===== src/rtl/shiftreg_rw_pkg.sv =====
// Shared definitions for the shift-register read/write controller.
// Holds the FSM state encoding, a constant clog2 helper and the DIV legality check.
package shiftreg_rw_pkg;

   typedef enum logic [1:0] {
      IDLE  = 2'd0,
      SHIFT = 2'd1,
      LATCH = 2'd2,
      DONE  = 2'd3
   } state_e;

   // Ceiling log2, floored at 1 so that a counter never collapses to zero width.
   function automatic int unsigned clog2(input int unsigned value);
      int unsigned result;
      int unsigned v;
      result = 0;
      v      = (value > 0) ? value - 1 : 0;
      while (v > 0) begin
         result = result + 1;
         v      = v >> 1;
      end
      if (result == 0) result = 1;
      return result;
   endfunction

   // The serial clock needs two equal halves, so DIV must be even and at least 2.
   function automatic bit div_ok(input int unsigned div);
      return (div >= 2) && ((div % 2) == 0);
   endfunction

endpackage


===== src/rtl/sr_bit_timer.sv =====
// Serial bit timer: div_cnt paces one serial bit over DIV clk cycles and
// bit_cnt counts bits within the word.
// Ports:
//   clk, rst      : clock, async active-low reset
//   load          : accepted start; restarts both counters at zero
//   shift_en      : FSM is in SHIFT (counts div and bits, generates sr_clk)
//   latch_en      : FSM is in LATCH (counts div only, sr_clk held low)
//   sr_clk        : serial clock, high while div_cnt >= DIV/2 in SHIFT
//   phase_launch  : current cycle has div_cnt == 0
//   phase_sample  : current cycle has div_cnt == DIV/2 (sr_clk rising cycle)
//   phase_wrap    : current cycle has div_cnt == DIV-1
//   last_bit      : current bit is bit WIDTH-1
// All outputs are registers whose value describes the current cycle's counters.
module sr_bit_timer
   import shiftreg_rw_pkg::*;
#(
   parameter int unsigned WIDTH = 8,
   parameter int unsigned DIV   = 4
) (
   input  logic clk,
   input  logic rst,
   input  logic load,
   input  logic shift_en,
   input  logic latch_en,
   output logic sr_clk,
   output logic phase_launch,
   output logic phase_sample,
   output logic phase_wrap,
   output logic last_bit
);

   localparam int unsigned DIV_W = clog2(DIV);
   localparam int unsigned BIT_W = clog2(WIDTH + 1);
   localparam logic [DIV_W-1:0] DIV_HALF = DIV_W'(DIV / 2);
   localparam logic [DIV_W-1:0] DIV_LAST = DIV_W'(DIV - 1);
   localparam logic [BIT_W-1:0] BIT_LAST = BIT_W'(WIDTH - 1);

   logic [DIV_W-1:0] div_cnt;
   logic [DIV_W-1:0] div_next;
   logic [BIT_W-1:0] bit_cnt;
   logic [BIT_W-1:0] bit_next;
   logic             sr_clk_next;

   // Next counter values; both counters rest at zero outside SHIFT/LATCH.
   always_comb begin
      div_next    = '0;
      bit_next    = '0;
      sr_clk_next = 1'b0;
      if (!load && (shift_en || latch_en)) begin
         div_next = (div_cnt == DIV_LAST) ? '0 : div_cnt + DIV_W'(1);
         bit_next = bit_cnt;
         if (shift_en && (div_cnt == DIV_LAST)) begin
            bit_next = (bit_cnt == BIT_LAST) ? '0 : bit_cnt + BIT_W'(1);
         end
      end
      // Leaving SHIFT after the last bit wraps div_next to 0, so sr_clk lands low.
      sr_clk_next = shift_en && !load && (div_next >= DIV_HALF);
   end

   // Counters plus phase flags decoded one cycle early so they are registered.
   always_ff @(posedge clk or negedge rst) begin
      if (!rst) begin
         div_cnt      <= '0;
         bit_cnt      <= '0;
         sr_clk       <= 1'b0;
         phase_launch <= 1'b1;
         phase_sample <= 1'b0;
         phase_wrap   <= 1'b0;
         last_bit     <= (WIDTH == 1);
      end else begin
         div_cnt      <= div_next;
         bit_cnt      <= bit_next;
         sr_clk       <= sr_clk_next;
         phase_launch <= (div_next == '0);
         phase_sample <= (div_next == DIV_HALF);
         phase_wrap   <= (div_next == DIV_LAST);
         last_bit     <= (bit_next == BIT_LAST);
      end
   end

endmodule


===== src/rtl/shiftreg_rw_ctrl.sv =====
// Shift-register read/write controller. On each accepted start it shifts
// data_in MSB-first into an external chain on sr_din/sr_clk, captures the
// word returned on sr_dout, strobes sr_load for DIV cycles and pulses done.
// Ports:
//   clk, rst   : clock, async active-low reset
//   start      : one-cycle start pulse (already in the clk domain)
//   data_in    : word to write, sampled on an accepted start
//   sr_dout    : serial data returned from the chain
//   sr_clk     : serial shift clock (clk/DIV)
//   sr_din     : serial data to the chain, MSB first
//   sr_load    : latch strobe to the chain
//   data_out   : captured readback word, held until the next done
//   busy       : high from the cycle after an accepted start through DONE
//   done       : one-cycle pulse, data_out valid in the same cycle
//   overrun    : flags a start that arrives while not idle
module shiftreg_rw_ctrl
   import shiftreg_rw_pkg::*;
#(
   parameter int unsigned WIDTH = 8,
   parameter int unsigned DIV   = 4
) (
   input  logic             clk,
   input  logic             rst,
   input  logic             start,
   input  logic [WIDTH-1:0] data_in,
   input  logic             sr_dout,
   output logic             sr_clk,
   output logic             sr_din,
   output logic             sr_load,
   output logic [WIDTH-1:0] data_out,
   output logic             busy,
   output logic             done,
   output logic             overrun
);

   // Reject illegal parameterisations at elaboration.
   if (!div_ok(DIV)) begin : g_bad_div
      $error("shiftreg_rw_ctrl: DIV must be even and >= 2");
   end
   if (WIDTH < 1) begin : g_bad_width
      $error("shiftreg_rw_ctrl: WIDTH must be >= 1");
   end

   state_e           state;
   state_e           state_d;
   logic [WIDTH-1:0] shreg;
   logic [WIDTH-1:0] shreg_d;
   logic [WIDTH-1:0] cap;
   logic [WIDTH-1:0] cap_d;
   logic [WIDTH-1:0] data_out_d;
   logic             sr_din_d;
   logic             sr_load_d;
   logic             busy_d;
   logic             done_d;
   logic             accept_c;
   logic             phase_launch;
   logic             phase_sample;
   logic             phase_wrap;
   logic             last_bit;

   assign accept_c = start && (state == IDLE);
   // Combinational so the flag lines up with the offending start cycle itself.
   assign overrun  = start && (state != IDLE);

   sr_bit_timer #(
      .WIDTH (WIDTH),
      .DIV   (DIV)
   ) u_timer (
      .clk          (clk),
      .rst          (rst),
      .load         (accept_c),
      .shift_en     (state == SHIFT),
      .latch_en     (state == LATCH),
      .sr_clk       (sr_clk),
      .phase_launch (phase_launch),
      .phase_sample (phase_sample),
      .phase_wrap   (phase_wrap),
      .last_bit     (last_bit)
   );

   // Next-state and next-output logic.
   always_comb begin
      state_d    = state;
      shreg_d    = shreg;
      cap_d      = cap;
      data_out_d = data_out;
      sr_din_d   = sr_din;
      sr_load_d  = 1'b0;
      done_d     = 1'b0;
      busy_d     = 1'b0;

      unique case (state)
         IDLE: begin
            if (accept_c) begin
               state_d  = SHIFT;
               shreg_d  = data_in;
               cap_d    = '0;
               sr_din_d = data_in[WIDTH-1];
            end
         end
         SHIFT: begin
            // Pre-advance after launch so shreg MSB is already the next bit at wrap.
            if (phase_launch) shreg_d = shreg << 1;
            if (phase_sample) cap_d = (cap << 1) | WIDTH'(sr_dout);
            if (phase_wrap) begin
               if (last_bit) begin
                  state_d   = LATCH;
                  sr_din_d  = 1'b0;
                  sr_load_d = 1'b1;
               end else begin
                  sr_din_d = shreg[WIDTH-1];
               end
            end
         end
         LATCH: begin
            sr_load_d = 1'b1;
            if (phase_wrap) begin
               state_d    = DONE;
               sr_load_d  = 1'b0;
               done_d     = 1'b1;
               data_out_d = cap;
            end
         end
         DONE: begin
            state_d = IDLE;
         end
         default: state_d = IDLE;
      endcase

      busy_d = (state_d != IDLE);
   end

   // State and registered outputs.
   always_ff @(posedge clk or negedge rst) begin
      if (!rst) begin
         state    <= IDLE;
         shreg    <= '0;
         cap      <= '0;
         data_out <= '0;
         sr_din   <= 1'b0;
         sr_load  <= 1'b0;
         busy     <= 1'b0;
         done     <= 1'b0;
      end else begin
         state    <= state_d;
         shreg    <= shreg_d;
         cap      <= cap_d;
         data_out <= data_out_d;
         sr_din   <= sr_din_d;
         sr_load  <= sr_load_d;
         busy     <= busy_d;
         done     <= done_d;
      end
   end

endmodule


===== config.mk =====
export PLATFORM = ihp-sg13g2
export DESIGN_NAME = shiftreg_rw_ctrl
export DESIGN_NICKNAME = d
export VERILOG_FILES = /design/src/rtl/shiftreg_rw_pkg.sv /design/src/rtl/sr_bit_timer.sv /design/src/rtl/shiftreg_rw_ctrl.sv
export SDC_FILE = /design/constraint.sdc
export NUM_CORES = 1
export LEC_CHECK = 0
export ABC_AREA = 1
export BUFFER_PORTS_ARGS = -buffer_cell sg13g2_buf_4
export CAP_MARGIN = 20
export CELL_PAD_IN_SITES_DETAIL_PLACEMENT = 1
export CELL_PAD_IN_SITES_GLOBAL_PLACEMENT = 2
export CORE_ASPECT_RATIO = 1.4
export CORE_UTILIZATION = 42
export CTS_BUF_LIST = sg13g2_buf_2
export DETAILED_ROUTE_END_ITERATION = 10
export PLACE_DENSITY = 0.94
export SLEW_MARGIN = 25
export SYNTH_ARGS = -nofsm -noshare
export SYNTH_HDL_FRONTEND = slang
export SYNTH_SLANG_ARGS = --single-unit

===== constraint.sdc =====
create_clock -name clk -period 2.7 [get_ports clk]
set_input_delay 0.54 -clock clk [delete_from_list [all_inputs] [get_ports clk]]
set_output_delay 0.54 -clock clk [all_outputs]
set_load 0.01 [all_outputs]

Word-level counts from Yosys, hierarchy flattened
Cells that the tools add are included.
{ "word_totals": {"wordCells": 74, "register_bits": 41, "output_inout_bits": 14} }
{ "classes": {"n_lt_le_gt_ge": 1, "reduce_logical": 17, "n_addsub": 2, "n_eq_ne": 12, "n_mux": 26, "bitwise_logic": 1} }
{ "ops": {"columns": ["op", "count"], "rows": [
  ["$mux W8", 4],
  ["$pmux W8 S2", 2],
  ["$mux W2", 6],
  ["$mux W4", 3],
  ["$eq A2 B2 Y1 const B", 5],
  ["$reduce_and A3 Y1", 3],
  ["$eq A4 B3 Y1 const B", 2],
  ["$mux W1", 8],
  ["$or A8 B1 Y8", 1],
  ["$pmux W2 S4", 1],
  ["$logic_and A1 B1 Y1", 6],
  ["$ne A2 B2 Y1 const B", 3],
  ["$reduce_bool A2 Y1", 3],
  ["$add A4 B1 Y4 const B", 1],
  ["$logic_not A2 Y1", 2],
  ["$pmux W1 S2", 2],
  ["$add A2 B1 Y2 const B", 1],
  ["$eq A2 B1 Y1 const B", 1],
  ["$ge A2 B2 Y1 const B", 1],
  ["$ne A2 B1 Y1 const B", 1],
  ["$reduce_and A2 Y1", 1],
  ["$logic_not A1 Y1", 1],
  ["$logic_or A1 B1 Y1", 1]
]} }

Logic depth before layout (Yosys ltp)
{ "depth": {"word_depth": 7, "mapped_depth": 8, "depth_no_buf": 7} }

Hierarchy
A second synthesis with hierarchy kept.
{ "unflattened": {"hier_cells": 215, "hier_area_um2": 3411.1} }
{ "by_module_without_submodules": {"columns": ["mod", "cells_per_inst", "area_each_um2", "instances"], "rows": [
  ["shiftreg_rw_ctrl", 172, 2600.0, 1],
  ["sr_bit_timer", 43, 811.0, 1]
]} }

Worst setup path after synthesis
No wires, ideal clock.
{ "synth_timing": {"kind": "input to register", "startpoint": "input port start", "endpoint": "register shreg[6]", "arrival_time_ps": 1092, "path_slack_ps": 1481, "n_path_buf": 1, "cell_stages": 5, "path_cell_list": "nand3_1 > o21ai_1 > buf_8 > nand2_2 > o21ai_1"} }
{ "synth_between": {"elab_chain_cells": 3} }
{ "synth_lines": {"columns": ["item", "line_no", "source"], "rows": [
  ["start: declaration", "shiftreg_rw_ctrl.sv:24", "input logic start,"],
  ["$logic_and A1 B1 Y1", "shiftreg_rw_ctrl.sv:61", "assign accept_c = start && (state == IDLE);"],
  ["$ne A2 B1 Y1 (no source line)", null, null],
  ["$reduce_and A3 Y1 (no source line)", null, null],
  ["end signal: assignment", "shiftreg_rw_ctrl.sv:146", "shreg <= shreg_d;"],
  ["end: declaration", "shiftreg_rw_ctrl.sv:46", "logic [WIDTH-1:0] shreg;"]
]} }
No other way between the ends.
A chain may end at the register's enable or synchronous reset.

Worst setup path after layout
{ "layout_timing": {"startpoint": "input port start", "endpoint": "register cap[3]"} }
{ "layout_between": {"elab_chain_cells": 3} }
{ "layout_lines": {"columns": ["item", "line_no", "source"], "rows": [
  ["$logic_and A1 B1 Y1", "shiftreg_rw_ctrl.sv:61", null],
  ["$ne A2 B1 Y1 (no source line)", null, null],
  ["$reduce_and A3 Y1 (no source line)", null, null],
  ["end signal: assignment", "shiftreg_rw_ctrl.sv:147", "cap <= cap_d;"],
  ["end: declaration", "shiftreg_rw_ctrl.sv:48", "logic [WIDTH-1:0] cap;"]
]} }
No other way between the ends.

==> summary.md <==
| Metric | Value |
|---|---|
| First-pass GRT wire length | between 9000 and 10000 µm |
| Clock root buffer | buf_2 |
| Ratio of cells with drive above 1 in the final layout | roughly 17% |
| Leak | 212 nW |
| Yosys top cell by area | dfrbpq_1 |
| Drt drc | 0 |
| Die W | 109 µm |
| Core area | approximately 7200 µm² |
| Area share of the leading cell type in the synthesized netlist | ~63% |
| XOR/XNOR share of the synthesized area | less than 1% |
| TAP cells | 0 |
| Fin util | 51.3% |
| GRT Total Usage | between 5 and 6% |
| Die area | 15000 µm² |
| Cell-internal power | around 1.2 mW |
| Area grow syn2layout | 15.4% |
| Post-synthesis instance total | ~180 |
| Reg2reg start | state[1]$_DFF_PN0_ |
| Part of the power in the clock network | roughly 13% |
| Top-count cell post-synth | dfrbpq_1 |
| Number of global-route vias before repair | roughly 1400 |
| Number of top-level pins | 26 |
| Count of cell types in the netlist | 22 |
| Sw Ratio | roughly 22% |
| Final std cells w/o fill | around 230 |
| RSZ-0062 raised after global routing | false |
| VDD IR max | ~3.5 mV |
| Hold Crit Start | u_timer.div_cnt[0]$_DFF_PN0_ |
| Reg clk slew, reported paths | roughly 0.06 ns |
| Syn Nets | 196 |
| Worst EP arrival | between 1 and 1.5 ns |
| Worst-Skew Late Latency | between 0.2 and 0.3 ns |
| Worst-case clock buffer depth | 2 |
| P_sw | 0.348 mW |
| WS Path Type | in2reg |
| Clock skew | slightly below 0.008 ns |
| ANT nets after route | 0 |
| Gr ovfl total | 0 |
| CTS tree | built |
| Finished Cell Area | 3680 µm² |
| Top post-synthesis cells by area | dfrbpq_1, o21ai_1, inv_1 |
| Main synth FF type | dfrbpq_1 |
| Critical Path Source | start |
| Number of core rows | 26 |
| Setup TNS | 0 ns |
| Comb power frac | ~18% |
| Max_cap viols | 0 |
| CTS H-tree depth | 3 |
| Power Total | between 1.5 and 2 mW |
| R2R Setup Slk | 1.41 ns |
| Slew HR | between 80% and 90% |
| Cell Area, Synth | roughly 3200 µm² |
| Critical-path maximum fanout | 8 |
| Final period util | between 50 and 60% |
| Detailed placement HPWL | roughly 4300 µm |
| Hold Buf Count CTS | 0 |
| Power density of the placed cells | 424 nW/µm² |
| Largest net degree at the start of global routing | 9 |
| Clock sink count | just over 40 |
| Synth Register Bits | 41 |
| Crit end category | flip-flop |
| Sequential fraction of the synthesis area | ~63% |
| # diodes | 0 |
| DR vias | around 1300 |
| Avg Vias per Cell | roughly 5.8 |
| Main combinational cell family by area after synthesis | simple AND/OR/NAND/NOR gates |
| CTS-repair resized insts | 0 |
| Placer Congestion | 0.471 |
| Drt wl/cell | 23.4 µm |
| Max-fanout violation count | 0 |
| Post-synthesis simple-gate area fraction | 16.7% |
| Status | complete, no violations |
| Fin crit period | about 1.4 ns |
| Initial detailed-routing violation count | 67 |
| F_max | 730 MHz |
| IO buf count | 25 |
| Hold WC Path Type | reg2reg |
| Layout Nets | 239 |
| DP Area | about 3600 µm² |
| Setup repair bufs after CTS | 0 |
| WL final | 5430 µm |
| Top cells by count, synth | dfrbpq_1, inv_1, o21ai_1 |
| Starting density of the core | 44.4% |
| Initial antenna violation count | 0 |
| Startpoint types | input port |
| DIE HEIGHT | about 140 µm |
| Num CTS Buffers | 9 |
| Fin. max-slew vios | 0 |
| Flop pwr share | between 60% and 70% |
| Yosys warnings | 1 |
| Post-synthesis compound-gate area fraction | between 10% and 20% |
| Mux cell area share after synthesis | 0% |
| Placed cell count | roughly 220 |
| Worst-margin pin slew | 0.409 ns |
| TritonRoute pass-1 iters | 4 |
| Req. time, crit path | 2.80 ns |
| Final setup vio count | 0 |
| Final hold viol count | 0 |
| Synth Area per Inst | around 17 µm² |
==> layout make-up <==
cell class / count / area (µm²)
multi-input combinational: 106 / 914
fill: 498 / 3490
clock buffer: 9 / 81.6
timing repair buffer: 39 / 464
inverter: 30 / 171
clock inverter: 7 / 38.1
sequential: 41 / 2010
==> cells in the final DEF (no fill, tap or decap), types with 2 or more instances in the layout <==
master,instances
inv_1,35
nand2_1,19
nor2b_1,5
nand3_1,12
buf_1,14
nor2_1,19
nand2b_1,2
dfrbpq_1,41
a21oi_1,11
buf_2,9
nor3_1,2
o21ai_1,28
nand2_2,3
buf_4,25
==> worst paths after layout <==
path	endpoint	depth (start not counted)
setup / recovery	cap[3]$_DFFE_PN0P_	7
hold / removal	u_timer.div_cnt[0]$_DFF_PN0_	1
setup reg to reg	cap[3]$_DFFE_PN0P_	7
hold reg to reg	u_timer.div_cnt[0]$_DFF_PN0_	1
max in group asynchronous	shreg[1]$_DFFE_PN0P_	4
min in group asynchronous	data_out[1]$_DFFE_PN0P_	1
==> power by group through the flow <==
stage	Combinational, mW	Clock [mW]	Sequential [mW]
after floorplan	0.197	0	1.08
after global placement	0.257	0	1.08
after detailed placement	0.277	0	1.09
after CTS	0.282	0.216	1.07
after global routing	0.318	0.236	1.08
final	0.278	0.208	1.07
==> per-stage QoR <==
| stage | hold slack (ns) | setup slack, ns |
|---|---|---|
| after floorplan | 0.246 | 1.48 |
| after global placement | 0.256 | 1.15 |
| after detailed placement | 0.269 | 1.11 |
| after CTS | 0.288 | 1.33 |
| after global routing | 0.310 | 1.28 |
| final | 0.288 | 1.33 |
==> kinds of logic after synthesis <==
group | count (synthesis)
simple gates | 65
flops | 41
compound gates | 40
buf+inv | 37
xor+xnor | 1
==> critical path, stage by stage <==
cell     delay, ns
buf_4         0.07
nand3_1       0.20
o21ai_1       0.10
buf_1         0.17
buf_1         0.19
nand3_1       0.12
o21ai_1       0.07
==> flip-flops by register name, indices dropped and copies added (netlist names), 2 cells and up <==
| name | count |
|---|---|
| shreg | 8 |
| cap | 8 |
| u_timer.div_cnt | 2 |
| u_timer.bit_cnt | 4 |
| data_out | 8 |
| state | 2 |
==> routing by layer <==
| layer | GRT usage, % | vias up | wire, µm |
|---|---|---|---|
| Metal5 | 0 | - | 0 |
| Metal1 | - | 705 | - |
| Metal2 | 17.1 | 607 | 3390 |
| Metal4 | 0 | 0 | 133 |
| Metal3 | 6.53 | 22 | 1910 |
Power figures use the tool's default switching activity.
